--- src/rtl/vc_fifo_bank.sv ---
// vc_fifo_bank: NUM_VC independent circular FIFOs sharing one push port and
// one pop port. Pop data is registered, head_data exposes the head of rd_vc
// combinationally for an external arbiter, and per-channel status is derived
// from the occupancy counters.
module vc_fifo_bank #(
   parameter int DATA_WIDTH = 6,
   parameter int ADDR_WIDTH = 4,
   parameter int NUM_VC     = 2,
   localparam int VCW       = (NUM_VC > 1) ? $clog2(NUM_VC) : 1
) (
   input  logic                                clk,
   input  logic                                reset,
   input  logic                                init,
   input  logic                                wr_enable,
   input  logic [VCW-1:0]                      wr_vc,
   input  logic [DATA_WIDTH-1:0]               data_in,
   input  logic                                rd_enable,
   input  logic [VCW-1:0]                      rd_vc,
   input  logic [ADDR_WIDTH-1:0]               umbral_full,
   input  logic [ADDR_WIDTH-1:0]               umbral_empty,
   output logic [DATA_WIDTH-1:0]               data_out,
   output logic                                valid_out,
   output logic [DATA_WIDTH-1:0]               head_data,
   output logic [NUM_VC-1:0]                   full,
   output logic [NUM_VC-1:0]                   empty,
   output logic [NUM_VC-1:0]                   almost_full,
   output logic [NUM_VC-1:0]                   almost_empty,
   output logic [NUM_VC-1:0]                   error,
   output logic [NUM_VC*(ADDR_WIDTH+1)-1:0]    count
);

   localparam int DEPTH = 1 << ADDR_WIDTH;
   localparam int CW    = ADDR_WIDTH + 1;
   // DEPTH expressed at counter width so every threshold compare stays at CW bits
   localparam logic [CW-1:0]  DEPTH_L  = {1'b1, {ADDR_WIDTH{1'b0}}};
   localparam logic [VCW:0]   NUM_VC_L = (VCW+1)'(NUM_VC);

   // Storage is deliberately not reset: pointers and counts define validity.
   logic [DATA_WIDTH-1:0] mem_q [NUM_VC][DEPTH];

   logic [ADDR_WIDTH-1:0] wr_ptr_q [NUM_VC];
   logic [ADDR_WIDTH-1:0] wr_ptr_d [NUM_VC];
   logic [ADDR_WIDTH-1:0] rd_ptr_q [NUM_VC];
   logic [ADDR_WIDTH-1:0] rd_ptr_d [NUM_VC];
   logic [CW-1:0]         cnt_q    [NUM_VC];
   logic [CW-1:0]         cnt_d    [NUM_VC];
   logic [NUM_VC-1:0]     err_q, err_d;
   logic [DATA_WIDTH-1:0] data_out_q, data_out_d;
   logic                  valid_out_q, valid_out_d;

   logic                  run_s;
   logic                  wr_ok_s, rd_ok_s;
   logic [VCW-1:0]        wr_idx_s, rd_idx_s;
   logic                  push_req_s, push_acc_s;
   logic                  pop_req_s, pop_acc_s;
   logic [DATA_WIDTH-1:0] head_s;
   logic [NUM_VC-1:0]     push_vc_s, pop_vc_s, ovf_vc_s, udf_vc_s;

   // Decode requests: out-of-range channels are ignored, a pop is judged on
   // the pre-edge count (no bypass), and a push into a full channel is only
   // accepted when the same channel is popped on this edge.
   always_comb begin
      run_s      = init & ~reset;
      wr_ok_s    = ({1'b0, wr_vc} < NUM_VC_L);
      rd_ok_s    = ({1'b0, rd_vc} < NUM_VC_L);
      wr_idx_s   = wr_ok_s ? wr_vc : {VCW{1'b0}};
      rd_idx_s   = rd_ok_s ? rd_vc : {VCW{1'b0}};
      pop_req_s  = run_s & rd_enable & rd_ok_s;
      pop_acc_s  = pop_req_s & (cnt_q[rd_idx_s] != {CW{1'b0}});
      push_req_s = run_s & wr_enable & wr_ok_s;
      push_acc_s = push_req_s &
                   ((cnt_q[wr_idx_s] != DEPTH_L) | (pop_acc_s & (rd_idx_s == wr_idx_s)));
      head_s     = mem_q[rd_idx_s][rd_ptr_q[rd_idx_s]];
      push_vc_s  = {NUM_VC{1'b0}};
      pop_vc_s   = {NUM_VC{1'b0}};
      ovf_vc_s   = {NUM_VC{1'b0}};
      udf_vc_s   = {NUM_VC{1'b0}};
      for (int v = 0; v < NUM_VC; v++) begin
         push_vc_s[v] = push_acc_s & (wr_idx_s == VCW'(v));
         pop_vc_s[v]  = pop_acc_s  & (rd_idx_s == VCW'(v));
         ovf_vc_s[v]  = push_req_s & ~push_acc_s & (wr_idx_s == VCW'(v));
         udf_vc_s[v]  = pop_req_s  & ~pop_acc_s  & (rd_idx_s == VCW'(v));
      end
   end

   // Next-state for pointers, counts, sticky errors and the pop data register.
   always_comb begin
      data_out_d  = pop_acc_s ? head_s : data_out_q;
      valid_out_d = pop_acc_s;
      err_d       = err_q | ovf_vc_s | udf_vc_s;
      for (int v = 0; v < NUM_VC; v++) begin
         wr_ptr_d[v] = push_vc_s[v] ? (wr_ptr_q[v] + ADDR_WIDTH'(1)) : wr_ptr_q[v];
         rd_ptr_d[v] = pop_vc_s[v]  ? (rd_ptr_q[v] + ADDR_WIDTH'(1)) : rd_ptr_q[v];
         case ({push_vc_s[v], pop_vc_s[v]})
            2'b10:   cnt_d[v] = cnt_q[v] + CW'(1);
            2'b01:   cnt_d[v] = cnt_q[v] - CW'(1);
            default: cnt_d[v] = cnt_q[v];
         endcase
      end
   end

   // State register: reset or a deasserted run enable returns to an empty bank.
   always_ff @(posedge clk) begin
      if (reset || !init) begin
         for (int v = 0; v < NUM_VC; v++) begin
            wr_ptr_q[v] <= {ADDR_WIDTH{1'b0}};
            rd_ptr_q[v] <= {ADDR_WIDTH{1'b0}};
            cnt_q[v]    <= {CW{1'b0}};
         end
         err_q       <= {NUM_VC{1'b0}};
         data_out_q  <= {DATA_WIDTH{1'b0}};
         valid_out_q <= 1'b0;
      end else begin
         for (int v = 0; v < NUM_VC; v++) begin
            wr_ptr_q[v] <= wr_ptr_d[v];
            rd_ptr_q[v] <= rd_ptr_d[v];
            cnt_q[v]    <= cnt_d[v];
         end
         err_q       <= err_d;
         data_out_q  <= data_out_d;
         valid_out_q <= valid_out_d;
      end
   end

   // Entry storage write; acceptance already excludes reset and idle cycles.
   always_ff @(posedge clk) begin
      if (push_acc_s) begin
         mem_q[wr_idx_s][wr_ptr_q[wr_idx_s]] <= data_in;
      end
   end

   // Per-channel status from the occupancy counters, forced idle while held in reset.
   always_comb begin
      full         = {NUM_VC{1'b0}};
      empty        = {NUM_VC{1'b1}};
      almost_full  = {NUM_VC{1'b0}};
      almost_empty = {NUM_VC{1'b0}};
      count        = {(NUM_VC*CW){1'b0}};
      for (int v = 0; v < NUM_VC; v++) begin
         count[v*CW +: CW] = cnt_q[v];
         if (run_s) begin
            full[v]         = (cnt_q[v] == DEPTH_L);
            empty[v]        = (cnt_q[v] == {CW{1'b0}});
            almost_full[v]  = (cnt_q[v] >= (DEPTH_L - {1'b0, umbral_full})) &&
                              (cnt_q[v] < DEPTH_L);
            almost_empty[v] = (cnt_q[v] <= {1'b0, umbral_empty}) &&
                              (cnt_q[v] > {CW{1'b0}});
         end else begin
            full[v]         = 1'b0;
            empty[v]        = 1'b1;
            almost_full[v]  = 1'b0;
            almost_empty[v] = 1'b0;
         end
      end
   end

   assign head_data = rd_ok_s ? head_s : {DATA_WIDTH{1'b0}};
   assign data_out  = data_out_q;
   assign valid_out = valid_out_q;
   assign error     = err_q;

endmodule

--- config.mk ---
export PLATFORM = asap7
export DESIGN_NAME = vc_fifo_bank
export DESIGN_NICKNAME = d
export VERILOG_FILES = /design/src/rtl/vc_fifo_bank.sv
export SDC_FILE = /design/constraint.sdc
export NUM_CORES = 1
export LEC_CHECK = 0
export CAP_MARGIN = 20
export CORE_AREA = 1.2 1.2 20.3 20.5
export CORNER = WC
export DETAILED_ROUTE_END_ITERATION = 6
export DIE_AREA = 0 0 21.5 21.7
export DONT_BUFFER_PORTS = 1
export PLACE_DENSITY = 0.66
export SLEW_MARGIN = 20
export SYNTH_ARGS = -nofsm -noshare
export SYNTH_HDL_FRONTEND = slang
export SYNTH_SLANG_ARGS = --single-unit
--- constraint.sdc ---
# times in ps, capacitances in fF
create_clock -name clk -period 670 [get_ports clk]
set_input_delay 67 -clock clk [delete_from_list [all_inputs] [get_ports clk]]
set_output_delay 67 -clock clk [all_outputs]
set_load 2 [all_outputs]
; ---- After elaboration in Yosys (flattened, before gate mapping)
; Memories as Yosys holds them, arrays and structs flattened.
; Cells that the tools add are included.
[totals]
register_bits = 9
ram_bits = 218
in_bits = 21
output_inout_bits = 33
word_cells = 107
mem_count = 4
[memory_table]
columns = name, words, word_bits, rd, rd_ports_with_merged_regs, wr, line_no
row1 = mem_q, 2, 96, 1, 0, 1, 39  ; logic [DATA_WIDTH-1:0] mem_q [NUM_VC][DEPTH];
row2 = cnt_q, 2, 5, 4, 0, 2, 45  ; logic [CW-1:0] cnt_q [NUM_VC];
row3 = rd_ptr_q, 2, 4, 3, 0, 2, 43  ; logic [ADDR_WIDTH-1:0] rd_ptr_q [NUM_VC];
row4 = wr_ptr_q, 2, 4, 3, 0, 2, 41  ; logic [ADDR_WIDTH-1:0] wr_ptr_q [NUM_VC];
[op_classes]
add_sub_neg = 9
magnitude_cmp = 11
n_eq_ne = 8
n_mux = 30
bitwise_logic = 32
n_reduce_logical = 10
[ops]
columns = op, n
row1 = 2-to-1 mux 96 bit, 1
row2 = 2-to-1 mux 4 bit, 8
row3 = binary-select mux 6 bit (select 4 bit), 1
row4 = demux 6 bit (select 4 bit), 1
row5 = one-hot mux 5 bit (2 select lines), 2
row6 = 2-to-1 mux 6 bit, 3
row7 = adder 4 x 1 -> 4 bit (second input constant), 4
row8 = AND 1 bit, 16
row9 = 2-to-1 mux 1 bit, 12
row10 = adder 5 x 1 -> 5 bit (second input constant), 2
row11 = == test 5 bit (second input constant), 2
row12 = greater-or-equal comparator 5 bit, 2
row13 = greater-or-equal comparator 5 bit (second input constant), 2
row14 = > comparator 5 x 1 -> 1 bit (second input constant), 2
row15 = <= comparator 5 x 4 -> 1 bit, 2
row16 = logical NOT 5 bit, 2
row17 = < comparator 5 bit (second input constant), 2
row18 = 2-to-1 mux 5 bit, 2
row19 = NOT 4 -> 5 bit, 2
row20 = subtractor 5 x 1 -> 5 bit (second input constant), 2
row21 = OR 1 bit, 7
row22 = logical AND 1 bit, 5
row23 = < comparator 5 x 1 -> 1 bit (second input constant), 1
row24 = != test 5 bit (second input constant), 1
row25 = other kinds (9), 16

; ---- Depth between registers and ports, before layout
; Gate-level depths: netlist of run 1.
[logic_depth]
word_depth = 12
ltp_mapped = 14
mapped_depth_nobuf = 11

; ---- Worst setup path before layout of run 1
; No wires, ideal clock.
[synth_path]
kind = reg2reg
startpoint = mem cnt_q[1][3] (netlist bit)
endpoint = mem cnt_q[0][3] (netlist bit)
setup_ps = 29.9
arrival_time_ps = 613.5
t_required_ps = 640.1
path_slack_ps = 26.5
stages_incl_launch_ff = 15
n_path_buf = 3
period_less_slack_ps = 643.5
path_cell_list = DFFHQNx1 BUFx6f AND4x2 AO32x1 BUFx6f OR3x1 AND3x1 BUFx6f FAx1 INVx1 FAx1 INVx1 OR4x1 AO21x1 AOI21x1
[synth_rtl]
columns = element, line_no
row1 = from (decl), 45

==> results of run 1 <==
## power groups by stage
stage	clock (mW)	combinational (mW)	sequential, mW
after detailed placement	0	0.0877	0.366
final	0.281	0.0983	0.355
after global placement	0	0.0873	0.366
after CTS	0.283	0.0949	0.355
after global routing	0.295	0.103	0.356
after floorplan	0	0.0872	0.364
## sequential cells by signal, indices dropped and copies added, names as in the netlist
signal / count
cnt_q: 10
data_out: 6
error: 2
mem_q: 192
rd_ptr_q: 8
valid_out: 1
wr_ptr_q: 8
## synth_stat cells, types with 2 or more instances
cell,instances,area share (%)
NAND3x1,10,0.91
XOR2x2,3,0.27
DFFHQNx1,227,38
OR3x1,75,3.7
OA21x2,80,4.7
NAND2x1,154,7.7
BUFx3,26,1.3
BUFx5,2,0.13
NOR2x1,80,4.0
BUFx12f,8,1.2
BUFx6f,9,0.75
BUFx2,68,2.8
FAx1,4,0.47
AO211x2,14,1.9
INVx1,136,3.4
AND3x1,48,2.4
AND5x1,3,0.20
NOR3x1,2,0.18
OR2x2,4,0.20
AND2x2,23,1.1
AND4x1,61,3.5
AOI21x1,9,0.60
NAND2x2,28,2.3
OAI21x1,15,1.0
OR5x1,3,0.20
AND3x2,3,0.17
OA211x2,105,7.0
AO31x2,5,0.66
BUFx4f,4,0.27
OR4x1,12,0.70
XNOR2x2,8,0.73
AO21x1,134,6.7
MAJx2,8,0.60
AND4x2,3,0.20
## per-layer routing
metal	vias up	track usage [%]
M7	-	0
M6	0	0
M5	0	1.41
M4	66	2.58
M3	734	18.2
M2	6639	23.3
M1	4669	-
## tightest hold or removal path, delay by kind of cell
kind / cells / cell delay (ps)
AO/OA/AOI/OAI: 1 / 21
buffers and inverters: 1 / 21
AND/OR/NAND/NOR: 2 / 69
## path summary, 6_finish.rpt
kind	start	endpoint	slack [ps]
max reg2reg	cnt_q[0][1]	cnt_q[0][3]	40
min reg2reg	wr_ptr_q[0][3]	wr_ptr_q[0][3]	94
max	rd_ptr_q[1][0]	head_data[0]	14
min	rd_vc	rd_ptr_q[0][1]	10
## logic make-up (layout without fill, tap and decap cells)
family	count (synthesis)	in the layout	share of synthesized area, %
AO/OA/AOI/OAI	364	364	22.6
flip-flops	227	227	37.7
XOR/XNOR	11	11	1.00
AND/OR/NAND/NOR	510	510	27.6
adder cells (fa/ha/maj)	12	12	1.06
buffers and inverters	255	261	9.98
## area by class of cell
type / count / share of cell area (%)
Timing Repair Buffer: 68 / 4.03
Clock buffer: 55 / 4.22
Sequential cell: 227 / 36.1
Inverter: 137 / 3.28
Clock inverter: 1 / 0.0397
Multi-Input combinational cell: 897 / 50.1
Tap cell: 140 / 2.22
## through the flow
stage	TNS (ps)	instances	hold slack (ps)
floorplan	0	1379	88.0
global route	-16.0	1525	0.962
CTS	0	1504	2.86
detailed placement	0	1427	83.3
finish	0	1525	10.2
global placement	0	1427	82.4
## timing repair
item | 4_1_cts | 5_1_grt
pin swaps | 0 | 25
endpoints found under the setup margin | 6 | 5
setup buffers | 4 | 15
resized for setup | 13 | 31
gates cloned | 0 | 5
endpoints found under the hold margin | 206 | 1
hold buffers | 17 | 1
==> summary.md, run 1 <==
• max frequency: 1.52 GHz
• layout cell share with drive strength beyond 1: 30.2%
• RePlAce Congestion: 0.563
• sequential share of the synthesized area: 37.7%
• Die Outline Area: 467 um2
• kind of end point of the critical path: output pin
• syn nets: 1,404
• peak supply drop: 1550 uV
• crit path launch type: flip-flop
• Core Box Area: 359 um2
• DRT iter0 DRCs: 286
• pre-CTS WS: 50.9 ps
• power dissipated by switching net loads: 0.172 mW
• Post-DP HPWL: 2370 um
• routed wl M4: 425 um
• count of filler cells inserted in the layout: 1,770
• largest net degree at the start of global routing: 61
• wire length of the first global-routing pass: 5640 um
• CP delay by family, top: simple AND/OR/NAND/NOR gates
• cell depth of the worst hold path: 4
• number of sinks on the clock net: 227
• clock-pin slew reported for the worst setup and hold paths after clock tree synthesis: 23 ps
• switching power share of the total: 23.5%
• kind of critical path: reg -> out
• Power Dens Cells: 4000 nW/um2
• final hold violations: 0
• Tightest Pin Transition: 240 ps
• outcome: finished clean
• highest-count cells in the layout ignoring fill and taps: 225 x DFFHQNx1, 154 x NAND2x1, 135 x INVx1
• total number of cells along the worst setup path: 7
• effective utilization at floorplan: 48.9%
• Clk network pwr share: 38.2%
• total DRC errors in the routed layout: 0
• Syn. warnings: 1
• max-cap check violation count: 0
• post-place instance area: 170 um2
• Hold WC Path Type: in -> reg
• post-synthesis cell area: 176 um2
• most common cell after layout, fill and taps aside: DFFHQNx1
• cell repeated most along the worst path: OR3x1
• final worst slack: 13.7 ps
• global-route congestion overflow total: 0
• count of input and output buffers: 0
• Mapped Avg Cell Area: 0.127 um2
• via-per-instance ratio: 7.94
• worst endpoint data arrival time: 589 ps
• most instantiated flip-flop cell in the synthesis netlist: DFFHQNx1
• count of different cell masters after synthesis: 39
• Period Utilization, post-route: 98.0%
• sequential cell fraction of total power: 48.4%
• Critical Path RT: 603 ps
• ordered list of cells on the worst path: BUFx12f, BUFx16f, OA211x2, OR3x1, AND3x1, OR3x1, AND2x4
• vias after detailed routing: 12,100
• slowest cell delay on critical path: 123 ps
• wl on M2: 1520 um
• Design Area, Final: 184 um2
• floorplan die height: 21.7 um
• number of max-slew violations in the final report: 0
• width of the die: 21.5 um
• Clk Latency, worst-skew pair: 151 ps
• FF+latch count, synth: 227
• synthesis-to-layout area growth: 4.53%
• CTS buffer count: 30
• global routing usage summed across all routing layers: 9.33%
• Post-Route WL: 3790 um
• number of instances in the synthesized netlist: 1,379
• CP Max Fanout: 22
• TritonCTS clock tree: built
• buffer depth of the longest clock path: 3
• leak pwr: 2290 nW
• number of nets with antenna violations after routing: 0
• final core utilization: 51.1%
• count of nets after finishing: 1,386
• post-route clock skew: 12.2 ps
• internal power: 0.559 mW
• remaining max-slew budget at the tightest pin: 24.9%
• detail-routed net length per standard cell: 2.49 um
• number of endpoints failing setup at the final stage: 0
• Storage cell area: 66.3 um2
• Comb pwr share: 13.4%
• cell chosen for the clock root: BUFx4
• number of cells on the worst reg-to-reg path: 11
• ys async rst share: 0%
• vias in the first global route: 10,400
• library cell contributing the largest single delay on the critical path: DFFHQNx3
• number of standard-cell rows in the floorplan: 70
• top-level port count: 54
• highest routed layer: M5
• number of antenna diodes: 0
• CP bufs+invs: 2
• sum of internal, switching and leakage power: 0.734 mW
• detailed-routed wire length on M3: 1780 um
• number of H-tree levels: 1
• post-layout min period: 656 ps
• Pre-Repair DR Iteration Count: 6
• multi-input logic area: 92.0 um2
(Power assumes the default switching activity.)
==> run 2, diff against run 1 <==
- PLACE_DENSITY: 0.66 -> 0.68
- clock period: 670 -> 568 ps (I/O delays scaled with it)
==> summary.md, run 2 (synthesized netlist as in run 1, its figures left out) <==
• worst endpoint data arrival time: 586 ps
• vias after detailed routing: 12,400
• vias in the first global route: 10,900
• highest-count cells in the layout ignoring fill and taps: 225 x DFFHQNx1, 154 x NAND2x1, 135 x INVx1
• Design Area, Final: 185 um2
• number of flip-flops under the largest register name: 192
• Core Box Area: 359 um2
• final worst slack: -75.2 ps
• Post-Route Hold Slack: 9.25 ps
• count of nets after finishing: 1,416
• layout cell share with drive strength beyond 1: 31.1%
• largest net degree at the start of global routing: 61
• wire length of the first global-routing pass: 5880 um
• width of the die: 21.5 um
• Post-DP HPWL: 2390 um
• peak supply drop: 1620 uV
• Critical Path RT: 511 ps
• remaining max-slew budget at the tightest pin: 27.8%
• internal power: 0.626 mW
• most used routing layer: M2
• pre-CTS WS: 0.321 ps
• kind of critical path: reg -> out
• global routing usage summed across all routing layers: 9.74%
• GR Layer Usage M2: 24.2%
• kind of end point of the critical path: output pin
• detail-routed net length per standard cell: 2.54 um
• most common cell after layout, fill and taps aside: DFFHQNx1
• CP Max Fanout: 19
• Die Outline Area: 467 um2
• top-level port count: 54
• M3 GRT Util: 19.4%
• floorplan die height: 21.7 um
• number of endpoints failing setup at the final stage: 7
• post-route clock skew: 13.2 ps
• sequential cell fraction of total power: 50.7%
• Tightest Pin Transition: 231 ps
• leak pwr: 2350 nW
• cell chosen for the clock root: BUFx4
• max frequency: 1.55 GHz
• global-route congestion overflow total: 0
• number of max-slew violations in the final report: 0
• Comb pwr share: 14.5%
• post-place instance area: 173 um2
• max-cap check violation count: 0
• buffer depth of the longest clock path: 3
• number of standard-cell rows in the floorplan: 70
• DRT iter0 DRCs: 367
• number of antenna diodes: 0
• switching power share of the total: 23.9%
• Clk Latency, worst-skew pair: 148 ps
• via-per-instance ratio: 8.06
• M4 track demand over resource in global routing: 2.51%
• final core utilization: 51.6%
• crit path launch type: flip-flop
• synthesis-to-layout area growth: 5.59%
• clock-pin slew reported for the worst setup and hold paths after clock tree synthesis: 23 ps
• Pre-Repair DR Iteration Count: 4
• post-layout min period: 643 ps
• CTS buffer count: 28
• total DRC errors in the routed layout: 0
• TritonCTS clock tree: built
• Clk network pwr share: 34.8%
• effective utilization at floorplan: 48.9%
• final hold violations: 0
• outcome: finished with violations
• Hold WC Path Type: in -> reg
• sum of internal, switching and leakage power: 0.825 mW
• power dissipated by switching net loads: 0.197 mW
• RePlAce Congestion: 0.564
• setup repair after global routing missed its margin: true
• Power Dens Cells: 4450 nW/um2
• violated checks: negative setup slack
• Period Utilization, post-route: 113%
• count of input and output buffers: 0
• Post-Route WL: 3920 um
• number of H-tree levels: 1
• number of nets with antenna violations after routing: 0
• number of sinks on the clock net: 227
[run 2: changes by cell type in the layout (fill, tap and decap cells not counted), moves of 2 or more]
cell,previous run,this run
BUFx2,59,78
BUFx10,3,0
AND3x2,6,4
AND3x1,45,47
BUFx12f,9,11
BUFx8,28,26
BUFx6f,5,8
[run 2: final cells by class]
cell class	instances	area, um2
Fill cell	1805	174
Clock buffer	44	6.30
Timing Repair Buffer	100	10.7
Tap cell	140	4.08
Sequential cell	227	66.3
Inverter	137	6.02
Multi-Input combinational cell	897	92.1
[run 2: what timing repair did]
action                                  4_1_cts  5_1_grt
gates cloned                                  9        1
hold buffers                                 17        2
resized for setup                            51       10
setup buffers                                 8        9
hold endpoints to repair                    209        2
pin swaps                                     7        8
endpoints found under the setup margin        7        9
[run 2: metrics by stage]
stage	instances	TNS, ps
floorplan	1379	-131
global placement	1455	0
detailed placement	1455	0
CTS	1533	-403
global route	1545	-557
finish	1545	-432
[run 2: worst max-delay path, cell delays in order (launching register included)]
cell and delay, ps:
DFFHQNx3 113, BUFx12f 44, BUFx12f 36, OA211x2 51
OR3x1 51, AND3x1 34, OR3x1 58, AND2x2 44
[run 2: final timing paths]
kind	from	end	slack, ps	cells past startpoint
setup / recovery	rd_ptr_q[1][0]	head_data[5]	-75	7
hold / removal	wr_enable	wr_ptr_q[0][1]	9	4
setup reg to reg	cnt_q[0][2]	cnt_q[0][3]	-9	11
hold reg to reg	wr_ptr_q[0][3]	wr_ptr_q[0][3]	92	1
[run 2: power groups by stage]
stage | Combinational (mW) | Sequential (mW) | Clock, mW
global placement | 0.106 | 0.431 | 0
CTS | 0.117 | 0.419 | 0.288
detailed placement | 0.107 | 0.431 | 0
floorplan | 0.103 | 0.430 | 0
global route | 0.125 | 0.419 | 0.301
finish | 0.120 | 0.419 | 0.287
[run 2: per-layer routing]
layer  up-vias  wire [um]
M3         856       1870
M6           0          0
M5           0         43
M1        4719          -
M7           -          0
M4          54        471
M2        6816       1530
==> run 3, diff against run 2 <==
- CORE_AREA: 1.2 1.2 20.3 20.5 -> 1.2 1.2 17.3 23.9
- DIE_AREA: 0 0 21.5 21.7 -> 0 0 18.5 25.1
- PLACE_DENSITY: 0.68 -> 0.69
- TNS_END_PERCENT: unset -> 30
==> summary.md, run 3 (synthesized netlist as in run 1, its figures left out) <==
• kind of critical path: reg -> out
• crit path launch type: flip-flop
• max-cap check violation count: 0
• vias in the first global route: 10,500
• largest net degree at the start of global routing: 61
• count of input and output buffers: 0
• vias after detailed routing: 12,000
• synthesis-to-layout area growth: 3.96%
• layout cell share with drive strength beyond 1: 29.2%
• Hold Crit Endpoint: wr_ptr_q[1][0]
• Pre-Repair DR Iteration Count: 4
• TritonCTS clock tree: built
• Hold Path Origin: init
• slack of the worst reg-to-reg path: -13 ps
• slowest cell delay on critical path: 115 ps
• number of placed cells counting well taps: 1,487
• buffer depth of the longest clock path: 3
• Clk Latency, worst-skew pair: 118 ps
• number of cells on the worst reg-to-reg path: 11
• number of sinks on the clock net: 227
• count of nets after finishing: 1,383
• cell depth of the worst hold path: 3
• effective utilization at floorplan: 48.8%
• Post-Route Hold Slack: 5.29 ps
• wire length of the first global-routing pass: 5670 um
• highest-count cells in the layout ignoring fill and taps: 225 x DFFHQNx1, 152 x NAND2x1, 135 x INVx1
• detail-routed net length per standard cell: 2.46 um
• setup repair after global routing missed its margin: true
• CTS buffer count: 14
• number of nets with antenna violations after routing: 0
• remaining max-slew budget at the tightest pin: 26.4%
• number of endpoints failing setup at the final stage: 7
• Hold WC Path Type: in -> reg
• DRT iter0 DRCs: 288
• outcome: finished with violations
• Die Outline Area: 464 um2
• Tightest Pin Transition: 235 ps
• Post-DP HPWL: 2530 um
• final sum of negative setup slack: -253 ps
• global-route congestion overflow total: 0
• Period Utilization, post-route: 108%
• CP delay by family, top: simple AND/OR/NAND/NOR gates
• post-layout min period: 613 ps
• floorplan die height: 25.1 um
• number of antenna diodes: 0
• violated checks: negative setup slack
• most common cell after layout, fill and taps aside: DFFHQNx1
• Design Area, Final: 183 um2
• destination of the worst register-to-register timing path: cnt_q[0][3]
• Post-Route WL: 3770 um
• top-level port count: 54
• leak pwr: 2280 nW
• CP bufs+invs: 1
• RePlAce Congestion: 0.578
• CP Max Fanout: 13
• ordered list of cells on the worst path: BUFx3, NAND2x1, OA211x2, OR3x1, AND3x1, OR3x1, AND2x2
• total DRC errors in the routed layout: 0
• number of max-slew violations in the final report: 0
• Power Dens Cells: 4430 nW/um2
• Critical Path RT: 511 ps
• non-filler instance count after layout: 1,529
• max frequency: 1.63 GHz
• Core Box Area: 359 um2
• cell chosen for the clock root: BUFx8
• kind of end point of the critical path: output pin
• worst endpoint data arrival time: 556 ps
• post-route clock skew: 11.7 ps
• clock-pin slew reported for the worst setup and hold paths after clock tree synthesis: 23 ps
• peak supply drop: 2930 uV
• cell repeated most along the worst path: OR3x1
• via-per-instance ratio: 7.82
• post-place instance area: 174 um2
• final hold violations: 0
• final worst slack: -44.8 ps
• sum of internal, switching and leakage power: 0.808 mW
• number of H-tree levels: 1
• number of standard-cell rows in the floorplan: 83
• global routing usage summed across all routing layers: 9.43%
• startpoint of the worst register-to-register path: cnt_q[0][3]
• number of flip-flops under the largest register name: 192
• width of the die: 18.5 um
• library cell contributing the largest single delay on the critical path: DFFHQNx3
[run 3: cell count changes in the layout (fill, tap and decap cells not counted), moves of 2 or more]
| cell | change |
|---|---|
| BUFx8 | -23 |
| BUFx2 | -20 |
| BUFx16f | +11 |
| BUFx4f | -9 |
| BUFx12f | -4 |
| BUFx3 | +4 |
| INVx3 | +4 |
| AND3x1 | -3 |
| AND3x2 | +3 |
| BUFx4 | -3 |
| BUFx6f | -3 |
| NAND2x1 | -2 |
| NAND2x2 | +2 |
[run 3: timing repair]
| item | 4_1_cts | 5_1_grt |
|---|---|---|
| resized for setup | 34 | 9 |
| hold buffers | 10 | 1 |
| endpoints found under the hold margin | 195 | 1 |
| setup buffers | 5 | 0 |
| cloned | 3 | 2 |
| pin swaps | 8 | 4 |
| endpoints found under the setup margin | 7 | 23 |
[run 3: power breakdown]
part | internal (mW) | leakage, nW | switching (mW)
Sequential | 0.404 | 690 | 0.0145
Combinational | 0.0628 | 1480 | 0.0525
Clock | 0.144 | 110 | 0.128
[run 3: worst reg2reg max path: cells and delay by family, from the launching register on]
kind / cells / stage delay [ps]
buffers and inverters: 2 / 57
DFF: 1 / 100
adders and majority gates: 2 / 90
AOI/OAI and AO/OA: 3 / 113
and+or+nand+nor: 4 / 199
[run 3: area by class of cell]
class	count	area [um2]
tap	166	4.84
sequential	227	66.3
inverter	137	6.02
clock inverter	4	0.292
multi-input combinational	897	92.1
fill	1790	177
timing repair buffer	81	8.15
clock buffer	17	4.88
[run 3: metal layers]
layer	wire [um]	vias to the layer above	part of all wire, %	GRT usage (%)
M7	0	-	0	0
M6	0	0	0	0
M5	60	0	1.6	1.52
M4	323	51	8.6	1.92
M3	2020	595	54	21.4
M2	1360	6663	36	20.4
M1	-	4644	-	-
[run 3: worst max-delay path by stage]
stage,start,endpoint,slack [ps],cells past startpoint
floorplan,cnt_q[1][3],cnt_q[0][3],-75,14
global placement,cnt_q[0][3],cnt_q[0][3],3,11
detailed placement,cnt_q[0][3],cnt_q[0][3],-5,11
CTS,rd_ptr_q[1][0],head_data[5],-42,7
global route,rd_ptr_q[1][0],head_data[3],-58,7
finish,rd_ptr_q[1][0],head_data[3],-45,7
[run 3: per-stage QoR]
step	utilization, %	setup slack (ps)
2_1_floorplan	-	-75.5
4_1_cts	50.6	-42.2
3_5_place_dp	48.4	-4.74
6_report	50.8	-44.8
5_1_grt	50.8	-58.1
3_3_place_gp	48.4	3.08
